## config.mk

```make
export PLATFORM = ihp-sg13g2
export DESIGN_NAME = noise_channel_ctrl_flat
export DESIGN_NICKNAME = d
export VERILOG_FILES = /design/src/rtl/noise_channel_ctrl_if.sv /design/src/rtl/noise_channel_ctrl.sv /design/src/flat_wrapper.sv
export SDC_FILE = /design/constraint.sdc
export NUM_CORES = 1
export LEC_CHECK = 0
export ABC_AREA = 1
export BUFFER_PORTS_ARGS = -buffer_cell sg13g2_buf_2
export CELL_PAD_IN_SITES_DETAIL_PLACEMENT = 2
export CELL_PAD_IN_SITES_GLOBAL_PLACEMENT = 2
export CORE_AREA = 20 20 130 133
export CTS_BUF_LIST = sg13g2_buf_2
export DETAILED_ROUTE_END_ITERATION = 8
export DIE_AREA = 0 0 150 153
export PLACE_DENSITY = 0.8
export SETUP_SLACK_MARGIN = 0.05
export SLEW_MARGIN = 20
export SYNTH_ARGS = -nofsm -noshare
export SYNTH_HDL_FRONTEND = slang
export SYNTH_SLANG_ARGS = --single-unit
```

## constraint.sdc

```tcl
create_clock -name system_clock -period 1.4 [get_ports system_clock]
set_input_delay 0.14 -clock system_clock [delete_from_list [all_inputs] [get_ports system_clock]]
set_output_delay 0.14 -clock system_clock [all_outputs]
set_load 0.005 [all_outputs]
```

## src/rtl/noise_channel_ctrl_if.sv

```systemverilog
// Register-bus interface for the noise channel front end: write strobe/address/data
// plus a combinational read port.
interface noise_channel_ctrl_if;
    logic       wr_en;
    logic [1:0] wr_addr;
    logic [7:0] wr_data;
    logic [1:0] rd_addr;
    logic [7:0] rd_data;

    modport master (
        output wr_en,
        output wr_addr,
        output wr_data,
        output rd_addr,
        input  rd_data
    );

    modport slave (
        input  wr_en,
        input  wr_addr,
        input  wr_data,
        input  rd_addr,
        output rd_data
    );
endinterface

```

## src/rtl/noise_channel_ctrl.sv

```systemverilog
// Noise channel control: NR41-NR44 registers, trigger, length counter, envelope, sample gate.
// Optional NOISE_CTRL_LEN_EXTRA_CLOCK_EN: extra length clock when len_en rises on an odd step.
module noise_channel_ctrl #(
    parameter int unsigned LEN_MAX         = 64,
    parameter int unsigned ENV_ZERO_PERIOD = 8
) (
    input  logic                 system_clock,
    input  logic                 reset,
    input  logic                 apu_enable,
    noise_channel_ctrl_if.slave  bus,
    input  logic                 frame_tick,
    input  logic                 lfsr_bit,
    output logic [7:0]           NR43,
    output logic                 lfsr_reload,
    output logic                 channel_on,
    output logic [3:0]           volume,
    output logic [3:0]           sample
);
    localparam int unsigned LEN_W = $clog2(LEN_MAX + 1);
    localparam int unsigned ENV_W = $clog2(ENV_ZERO_PERIOD + 1);
    localparam logic [LEN_W-1:0] LEN_LOAD = LEN_W'(LEN_MAX);
    localparam logic [ENV_W-1:0] ENV_LOAD = ENV_W'(ENV_ZERO_PERIOD);

    logic [7:0]       nr42;
    logic             len_en;
    logic [LEN_W-1:0] length_counter;
    logic [ENV_W-1:0] env_timer;
    logic [2:0]       step;

    logic             wr_nr41, wr_nr42, wr_nr43, wr_nr44, trigger;
    logic             dac_on, len_clk, env_clk, extra_clk;
    logic [ENV_W-1:0] env_period;
    logic [LEN_W-1:0] len_n;
    logic [ENV_W-1:0] tmr_n;
    logic [3:0]       vol_n;
    logic             ch_n;

    always_comb begin
        unique case (bus.rd_addr)
            2'd0:    bus.rd_data = 8'hFF;
            2'd1:    bus.rd_data = nr42;
            2'd2:    bus.rd_data = NR43;
            default: bus.rd_data = {1'b1, len_en, 6'h3F};
        endcase
    end

    always_comb begin
        wr_nr41    = bus.wr_en && (bus.wr_addr == 2'd0);
        wr_nr42    = bus.wr_en && (bus.wr_addr == 2'd1);
        wr_nr43    = bus.wr_en && (bus.wr_addr == 2'd2);
        wr_nr44    = bus.wr_en && (bus.wr_addr == 2'd3);
        trigger    = wr_nr44 && bus.wr_data[7];
        dac_on     = |nr42[7:3];
        len_clk    = frame_tick && !step[0];
        env_clk    = frame_tick && (step == 3'd7) && (|nr42[2:0]);
        env_period = (nr42[2:0] == 3'd0) ? ENV_LOAD : ENV_W'(nr42[2:0]);
`ifdef NOISE_CTRL_LEN_EXTRA_CLOCK_EN
        extra_clk  = wr_nr44 && bus.wr_data[6] && !len_en && step[0];
`else
        extra_clk  = 1'b0;
`endif

        len_n = length_counter;
        ch_n  = channel_on;
        vol_n = volume;
        tmr_n = env_timer;

        // Writes and triggers take precedence over the frame-sequencer length clock;
        // the extra clock is applied before the trigger reload so a reload lands at LEN_MAX-1.
        if (wr_nr41) begin
            len_n = LEN_LOAD - LEN_W'(bus.wr_data[5:0]);
        end else if (trigger || extra_clk) begin
            if (extra_clk && (length_counter != '0)) begin
                len_n = length_counter - LEN_W'(1);
                if ((len_n == '0) && !trigger)
                    ch_n = 1'b0;
            end
            if (trigger) begin
                ch_n = dac_on;
                if (len_n == '0)
                    len_n = extra_clk ? (LEN_LOAD - LEN_W'(1)) : LEN_LOAD;
            end
        end else if (len_clk && len_en && (length_counter != '0)) begin
            len_n = length_counter - LEN_W'(1);
            if (len_n == '0)
                ch_n = 1'b0;
        end

        if (wr_nr42 && (bus.wr_data[7:3] == 5'd0))
            ch_n = 1'b0;

        if (trigger) begin
            vol_n = nr42[7:4];
            tmr_n = env_period;
        end else if (env_clk) begin
            if (env_timer > ENV_W'(1)) begin
                tmr_n = env_timer - ENV_W'(1);
            end else begin
                tmr_n = env_period;
                if (nr42[3] && (volume != 4'hF))
                    vol_n = volume + 4'd1;
                else if (!nr42[3] && (volume != 4'h0))
                    vol_n = volume - 4'd1;
            end
        end
    end

    always_ff @(posedge system_clock) begin
        if (!reset || !apu_enable) begin
            nr42           <= '0;
            NR43           <= '0;
            len_en         <= 1'b0;
            length_counter <= '0;
            env_timer      <= '0;
            volume         <= '0;
            step           <= '0;
            channel_on     <= 1'b0;
            lfsr_reload    <= 1'b0;
            sample         <= '0;
        end else begin
            if (wr_nr42)
                nr42 <= bus.wr_data;
            if (wr_nr43)
                NR43 <= bus.wr_data;
            if (wr_nr44)
                len_en <= bus.wr_data[6];
            length_counter <= len_n;
            env_timer      <= tmr_n;
            volume         <= vol_n;
            channel_on     <= ch_n;
            step           <= step + {2'b00, frame_tick};
            lfsr_reload    <= trigger;
            sample         <= (channel_on && lfsr_bit) ? volume : '0;
        end
    end
endmodule

```

## src/flat_wrapper.sv

```systemverilog
// flat-port wrapper written by rule: the top's interface ports become plain ports
module noise_channel_ctrl_flat 
#(
    parameter int unsigned LEN_MAX         = 64,
    parameter int unsigned ENV_ZERO_PERIOD = 8
)
  (system_clock, reset, apu_enable, frame_tick, lfsr_bit, NR43, lfsr_reload, channel_on, volume, sample, bus_wr_en, bus_wr_addr, bus_wr_data, bus_rd_addr, bus_rd_data);
  noise_channel_ctrl_if bus_i ();
  input  logic system_clock;
  input  logic reset;
  input  logic apu_enable;
  input  logic frame_tick;
  input  logic lfsr_bit;
  output logic [7:0] NR43;
  output logic lfsr_reload;
  output logic channel_on;
  output logic [3:0] volume;
  output logic [3:0] sample;
  input wire logic [$bits(bus_i.wr_en)-1:0] bus_wr_en;
  input wire logic [$bits(bus_i.wr_addr)-1:0] bus_wr_addr;
  input wire logic [$bits(bus_i.wr_data)-1:0] bus_wr_data;
  input wire logic [$bits(bus_i.rd_addr)-1:0] bus_rd_addr;
  output wire logic [$bits(bus_i.rd_data)-1:0] bus_rd_data;
  assign bus_i.wr_en = bus_wr_en;
  assign bus_i.wr_addr = bus_wr_addr;
  assign bus_i.wr_data = bus_wr_data;
  assign bus_i.rd_addr = bus_rd_addr;
  assign bus_rd_data = bus_i.rd_data;
  noise_channel_ctrl #(.LEN_MAX(LEN_MAX), .ENV_ZERO_PERIOD(ENV_ZERO_PERIOD)) u_core (.system_clock(system_clock), .reset(reset), .apu_enable(apu_enable), .bus(bus_i), .frame_tick(frame_tick), .lfsr_bit(lfsr_bit), .NR43(NR43), .lfsr_reload(lfsr_reload), .channel_on(channel_on), .volume(volume), .sample(sample));
endmodule
```

==> out/results.ini, run 1 <==
[final_layout]
multiInputGateArea_mm2 = 0.00187
nNetsFinal = 447
diodes = 0
drive_gt1_frac = 0.182
utilization = 0.437
fillerInstances = 876
seqCellArea_mm2 = 0.00202
areaGrowthSynthToFinish_pct = 23.1

[critical_path]
critPathMaxFanout = 8
worstPathRequired_ns = 1.56
critical_path.startpoint = u_core.length_counter[0]$_SDFFE_PP0P_
cp_cell_sequence = nor2_2 -> nand3_1 -> nor2_2 -> nand3_1 -> nand2_2 -> nand2_2 -> and2_2 -> buf_8 -> o21ai_1 -> a21oi_1
rr_worst_depth = 10
cp-start-kind = register
path_buf_inv = 1
crit_arrival_ns = 1.44
rrSetupSlack_ns = 0.12
slowest_stage = dfrbpq_2
endpoint = u_core.length_counter[3]$_SDFFE_PP0P_
critical-path-top-delay-family = simple AND/OR/NAND/NOR gates
timing.rr.end = u_core.length_counter[3]$_SDFFE_PP0P_
cpPeakStageDelay_ns = 0.21
endpoint_kind = register
cp_num_cells = 10
critPathKind = reg -> reg
rr_startpoint = u_core.length_counter[0]$_SDFFE_PP0P_

[synthesis]
synth_cell_types = 27
yosysWarnings = 1
synth-xor-area-share = 0.0102
post_synth.cell_area_avg_um2 = 13.6
synth_comb_area_leader = compound AO/OA/AOI/OAI gates
synth_cells = 312
synth-simple-area-share = 0.207
syn_area_mm2 = 0.00426
ys_seq_elements = 41
yosysSeqAreaShare = 0.472
synth.area.mux_share = 0
synth_compound_area_frac = 0.219

[cts]
path_clk_slew_ns = 0.08
htreeDepth = 3
clock_path_buffers = 2
cts.sinks = 41
cts_made_buffers = 9
cts_hold_buf = 0
cts_tree = built
clk_latency_ns = 0.27
clockRootBuffer = buf_2

[timing]
fin_ws_ns = 0.122
max_freq_mhz = 782
timing.final.crit_period_ns = 1.28
max_slew_margin = 0.868
drv_slew = 0
worst_pin_slew_ns = 0.330
drv_fanout = 0
finClkSkew_ns = 0.0131
hold_violations = 0
rsz0062_at_grt = yes
fin_crit_sh = 0.913
setup_viol = 0

[placed_design]
pre_cts_slack_ns = 0.0855
post-dp-hpwl_mm = 8.42
numPortBuffers = 43
gp_congestion = 0.526

[routing]
drt-total-wl_mm = 10.8
drc = 0
num_vias = 2373
viasPerCell = 5.47
wl_per_cell_um = 24.9
drt_pass1_iterations = 4
drt_iter0_drc = 95
ant_nets = 0

[grt]
antenna_found_initial = 0
grt_overflow_total = 0
grt_usage = 0.0640
grt_pass1_wl_mm = 16.5
grt_pass1_vias = 2552
grt_max_degree = 9

[die]
io_pins = 44
core_mm2 = 0.0120
taps = 0
die_width_um = 150
start_util = 0.355
die_height_um = 153
die-area_mm2 = 0.0230
rows = 29

[pwr]
peakVddDrop_v = 0.00451
leakage_nw = 423
power_density_mw_per_mm2 = 434

[worst_hold_path]
worstHoldPathType = in -> reg

[run]
timing.max_cap.violations = 0

[outcome]
outcome = complete, no violations

-- stage by stage --
| step | hold slack (ns) | TNS [ns] | instance area [µm²] | total power [mW] | std cells |
|---|---|---|---|---|---|
| after floorplan | 0.252 | 0 | 4550 | 1.76 | 352 |
| after global placement | 0.295 | 0 | 4990 | 1.84 | 403 |
| after detailed placement | 0.302 | 0 | 4990 | 1.85 | 403 |
| after CTS | 0.0490 | 0 | 5110 | 2.26 | 419 |
| after global routing | 0.0409 | -0.00979 | 5240 | 2.36 | 434 |
| final | 0.0524 | 0 | 5240 | 2.27 | 434 |
-- state kept, by name (all words and copies together) (netlist names), 3 cells and up --
name / cells
u_core.NR43: 8
u_core.length_counter: 7
u_core.sample: 4
u_core.volume: 4
u_core.step: 3
u_core.nr42: 8
u_core.env_timer: 4
-- placed cells by master (no fill, tap or decap), types with 7 or more instances in the layout --
cell / count
a22oi_1: 10
nor3_1: 8
nand2_2: 7
dfrbpq_1: 36
a21oi_1: 46
nor2_1: 21
buf_1: 30
buf_2: 52
o21ai_1: 40
nand2_1: 37
inv_1: 57
nand3_1: 12
tiehi: 41
nand2b_1: 8
-- cell usage after synthesis (all sizes together) --
| library cell | n | area [µm²] |
|---|---|---|
| inv | 55 | 305 |
| a21oi | 47 | 432 |
| nand2 | 44 | 337 |
| dfrbpq | 41 | 2010 |
| o21ai | 40 | 363 |
| nor2 | 25 | 196 |
| nand3 | 12 | 109 |
| a22oi | 10 | 108 |
| nor3 | 10 | 105 |
| buf | 8 | 81.6 |
| nand2b | 8 | 72.6 |
| xnor2 | 3 | 43.5 |
| and2 | 2 | 20.0 |
| nand4 | 2 | 21.8 |
| a21o | 1 | 12.7 |
| a221oi | 1 | 14.5 |
| nor2b | 1 | 9.07 |
| nor4 | 1 | 10.9 |
| tiehi | 1 | 7.26 |
-- layer usage --
| metal | wire length [µm] | track usage | up-vias |
|---|---|---|---|
| Metal2 | 5950 | 0.158 | 1098 |
| Metal4 | 64 | 0 | 0 |
| Metal3 | 4790 | 0.103 | 16 |
| Metal5 | 0 | 0 | - |
| Metal1 | - | - | 1259 |
-- report_power, final --
part           total [mW]  internal [mW]  switching [mW]
sequential           1.60           1.59         0.00986
clock               0.446          0.143           0.303
combinational       0.224         0.0817           0.142
-- worst reg2reg max path, stage delays in order, from the launching register on --
cell and delay, ns:
dfrbpq_2 0.21, nor2_2 0.09, nand3_1 0.14, nor2_2 0.09
nand3_1 0.15, nand2_2 0.06, nand2_2 0.04, and2_2 0.12
buf_8 0.10, o21ai_1 0.12, a21oi_1 0.05
-- kinds of logic (layout without fill, tap and decap cells) --
group           after synthesis  after routing
compound gates               99             99
xor+xnor                      3              3
buf+inv                      63            145
flops                        41             41
simple gates                105            105
other cells                   1             41
-- final cells by class --
cell class | instances | area share
inverters | 55 | 0.0588
clock buffers | 9 | 0.0156
tie cells | 41 | 0.0568
repair buffers | 74 | 0.120
clock inverters | 7 | 0.00727
multi-input cells | 207 | 0.356
flip-flops and latches | 41 | 0.385
-- worst min path at each step --
stage | from | to | slack [ns] | cells past startpoint
final | reset | u_core.step[0]$_SDFF_PP0_ | 0.05 | 3
after global routing | reset | u_core.step[0]$_SDFF_PP0_ | 0.04 | 3
after CTS | reset | u_core.step[0]$_SDFF_PP0_ | 0.05 | 3
after detailed placement | u_core.NR43[7]$_SDFFE_PP0P_ | u_core.NR43[7]$_SDFFE_PP0P_ | 0.30 | 2
after global placement | u_core.NR43[1]$_SDFFE_PP0P_ | u_core.NR43[1]$_SDFFE_PP0P_ | 0.29 | 2
after floorplan | bus_wr_data[6] | u_core.nr42[6]$_SDFFE_PP0P_ | 0.25 | 2
-- what timing repair did --
item / CTS / global route
setup buffers: 0 / 15
setup endpoints to repair: 0 / 12
resized for setup: 0 / 10
No activity file was read; power rests on OpenSTA's default activity.
==> run 2, diff against run 1 <==
--- a/config.mk
+++ b/config.mk
@@ -5,15 +5,15 @@
 export SDC_FILE = /design/constraint.sdc
 export NUM_CORES = 1
 export LEC_CHECK = 0
-export ABC_AREA = 1
+export ABC_AREA = 0
 export BUFFER_PORTS_ARGS = -buffer_cell sg13g2_buf_2
 export CELL_PAD_IN_SITES_DETAIL_PLACEMENT = 2
 export CELL_PAD_IN_SITES_GLOBAL_PLACEMENT = 2
-export CORE_AREA = 20 20 130 133
+export CORE_AREA = 20 20 131 134
 export CTS_BUF_LIST = sg13g2_buf_2
 export DETAILED_ROUTE_END_ITERATION = 8
-export DIE_AREA = 0 0 150 153
-export PLACE_DENSITY = 0.8
+export DIE_AREA = 0 0 151 154
+export PLACE_DENSITY = 0.79
 export SETUP_SLACK_MARGIN = 0.05
 export SLEW_MARGIN = 20
 export SYNTH_ARGS = -nofsm -noshare
==> out/results.ini, run 2 <==
[routing]
drt_iter0_drc = 101  ; was 95
drt-total-wl_mm = 10.4  ; was 10.8 mm
wl_metal4_um = 116  ; was 64 µm
drc = 0  ; unchanged
num_vias = 2314  ; was 2,373
route.metal3.wl_mm = 4.81  ; was 4.79 mm
viasPerCell = 5.81  ; was 5.47
top_layer = Metal5  ; was Metal4
drt_pass1_iterations = 4  ; unchanged
wl_per_cell_um = 26.2  ; was 24.9 µm
ant_nets = 0  ; unchanged
wl_metal2_mm = 5.50  ; was 5.95 mm

[die]
core_mm2 = 0.0121  ; was 0.0120 mm²
start_util = 0.367  ; was 0.355
taps = 0  ; unchanged
io_pins = 44  ; unchanged
die-area_mm2 = 0.0233  ; was 0.0230 mm²
die_height_um = 154  ; was 153 µm
rows = 29  ; unchanged
die_width_um = 151  ; was 150 µm

[final_layout]
layout_commonest_cell = buf_2  ; was inv_1
final_cell_area_mm2 = 0.00523  ; was 0.00524 mm²
drive_gt1_frac = 0.146  ; was 0.182
nNetsFinal = 411  ; was 447
utilization = 0.432  ; was 0.437
diodes = 0  ; unchanged
reg.largest.list = u_core.NR43: 8 flops, u_core.nr42: 8 flops, u_core.length_counter: 7 flops  ; unchanged
areaGrowthSynthToFinish_pct = 17.7  ; was 23.1%
mostFrequentLayoutCells = buf_2, dfrbpq_1, tiehi, nand2_1, a21oi_1  ; was inv_1, buf_2, a21oi_1, tiehi, o21ai_1

[cts]
path_clk_slew_ns = 0.07  ; was 0.08 ns
htreeDepth = 3  ; unchanged
clock_path_buffers = 2  ; unchanged
cts_made_buffers = 9  ; unchanged
cts_tree = built  ; unchanged
cts_hold_buf = 0  ; unchanged
cts.sinks = 41  ; unchanged
clk_latency_ns = 0.27  ; about the same
clockRootBuffer = buf_2  ; unchanged

[timing]
max_slew_margin = 0.867  ; was 0.868
hold_violations = 0  ; unchanged
drv_fanout = 0  ; unchanged
fin_crit_sh = 0.841  ; was 0.913
finClkSkew_ns = 0.00854  ; was 0.0131 ns
setup_tns_ns = 0  ; unchanged
max_freq_mhz = 849  ; was 782 MHz
setup_viol = 0  ; unchanged
rsz0062_at_grt = no  ; was yes
drv_slew = 0  ; unchanged
worst_pin_slew_ns = 0.334  ; was 0.330 ns
timing.final.crit_period_ns = 1.18  ; was 1.28 ns

[critical_path]
worstPathRequired_ns = 1.55  ; was 1.56 ns
critPathKind = reg -> reg  ; unchanged
crit_arrival_ns = 1.32  ; was 1.44 ns
cp-start-kind = register  ; unchanged
endpoint_kind = register  ; unchanged
critPathMaxFanout = 6  ; was 8

[synthesis]
synth_top_cells_by_count = dfrbpq_1, nand2_1, a21oi_1, inv_1  ; was inv_1, a21oi_1, dfrbpq_1, o21ai_1, nand2_1
yosysTopAreaCell = dfrbpq_1  ; unchanged
syn_area_mm2 = 0.00444  ; was 0.00426 mm²
ys_seq_elements = 41  ; unchanged
synth_cell_types = 33  ; was 27
synth_most_common_cell = dfrbpq_1  ; was inv_1
post_synth.cell_area_avg_um2 = 15.0  ; was 13.6 µm²
synth_cells = 297  ; was 312
yosysSeqAreaShare = 0.452  ; was 0.472
yosysWarnings = 1  ; unchanged
ys.flop_type = dfrbpq_1  ; unchanged
synth_area_leaders = dfrbpq_1, nand2_1, a21oi_1  ; was dfrbpq_1, a21oi_1, o21ai_1
synth_top_area_frac = 0.452  ; was 0.472

[grt]
antenna_found_initial = 0  ; unchanged
grt_overflow_total = 0  ; unchanged
grt_usage = 0.0644  ; was 0.0640
grt_pass1_wl_mm = 16.5  ; about the same
grt_pass1_vias = 2475  ; was 2,552
grt_max_degree = 9  ; unchanged

[placed_design]
post-dp-hpwl_mm = 8.28  ; was 8.42 mm
placed_area_mm2 = 0.00510  ; was 0.00499 mm²
gp_congestion = 0.526  ; about the same
numPortBuffers = 43  ; unchanged

[run]
timing.max_cap.violations = 0  ; unchanged

[pwr]
power_density_mw_per_mm2 = 426  ; was 434 mW/mm²
leakage_nw = 432  ; was 423 nW
peakVddDrop_v = 0.00565  ; was 0.00451 V

[outcome]
outcome = complete, no violations  ; unchanged

[worst_hold_path]
worstHoldPathType = in -> reg  ; unchanged

## run 2: cells by family (layout without fill, tap and decap cells)
logic type                after synthesis  in the layout  synth area share
DFF                                    41             41             0.452
muxes                                   5              5            0.0204
other                                   1             41           0.00163
buffers and inverters                  38             99            0.0621
AOI/OAI and AO/OA                      71             71             0.162
xor gates and xnor gates               12             12            0.0392
and+or+nand+nor                       129            129             0.263
## run 2: cell type report
cell class	instances	area [µm²]
tie	41	298
fill	851	6870
multi-input combinational	217	2150
clock buffer	9	81.6
sequential	41	2010
inverter	19	103
clock inverter	7	38.1
timing repair buffer	64	550
## run 2: through the flow
stage                     power (mW)  setup slack (ns)  cells  hold slack (ns)
after floorplan                 1.75             0.386    337            0.246
after global placement          1.83             0.167    381            0.299
after detailed placement        1.83             0.144    381            0.306
after CTS                       2.26            0.0896    397           0.0533
after global routing            2.33            0.0585    398           0.0302
final                           2.23             0.222    398           0.0751
## run 2: what timing repair did
item / 4_1_cts / 5_1_grt
gates resized for setup: 0 / 0
setup buffers: 0 / 1
setup endpoints to repair: 0 / 4
## run 2: critical path, stage by stage, from the launching register on
cell      delay, ns
dfrbpq_1       0.24
nor3_1         0.21
a21oi_1        0.15
a21oi_2        0.16
buf_1          0.16
o21ai_1        0.07
a21oi_1        0.07
## run 2: report_power, final
group | switching [mW] | total [mW] | internal, mW
Clock | 0.284 | 0.427 | 0.142
Combinational | 0.122 | 0.201 | 0.0785
Sequential | 0.0125 | 1.60 | 1.59
## run 2: path summary, 6_finish.rpt
| check | startpoint | end | slack (ns) | cells after the start |
|---|---|---|---|---|
| worst max-delay path | u_core.length_counter[1]$_SDFFE_PP0P_ | u_core.length_counter[4]$_SDFFE_PP0P_ | 0.22 | 6 |
| worst min-delay path | bus_wr_data[6] | u_core.nr42[6]$_SDFFE_PP0P_ | 0.08 | 3 |
| worst max register to register | u_core.length_counter[1]$_SDFFE_PP0P_ | u_core.length_counter[4]$_SDFFE_PP0P_ | 0.22 | 6 |
| worst min register to register | u_core.NR43[1]$_SDFFE_PP0P_ | u_core.NR43[1]$_SDFFE_PP0P_ | 0.32 | 2 |
## run 2: per-layer routing
metal	vias to the layer above	GRT usage
Metal5	-	0
Metal4	4	0
Metal3	33	0.105
Metal2	1056	0.158
Metal1	1221	-
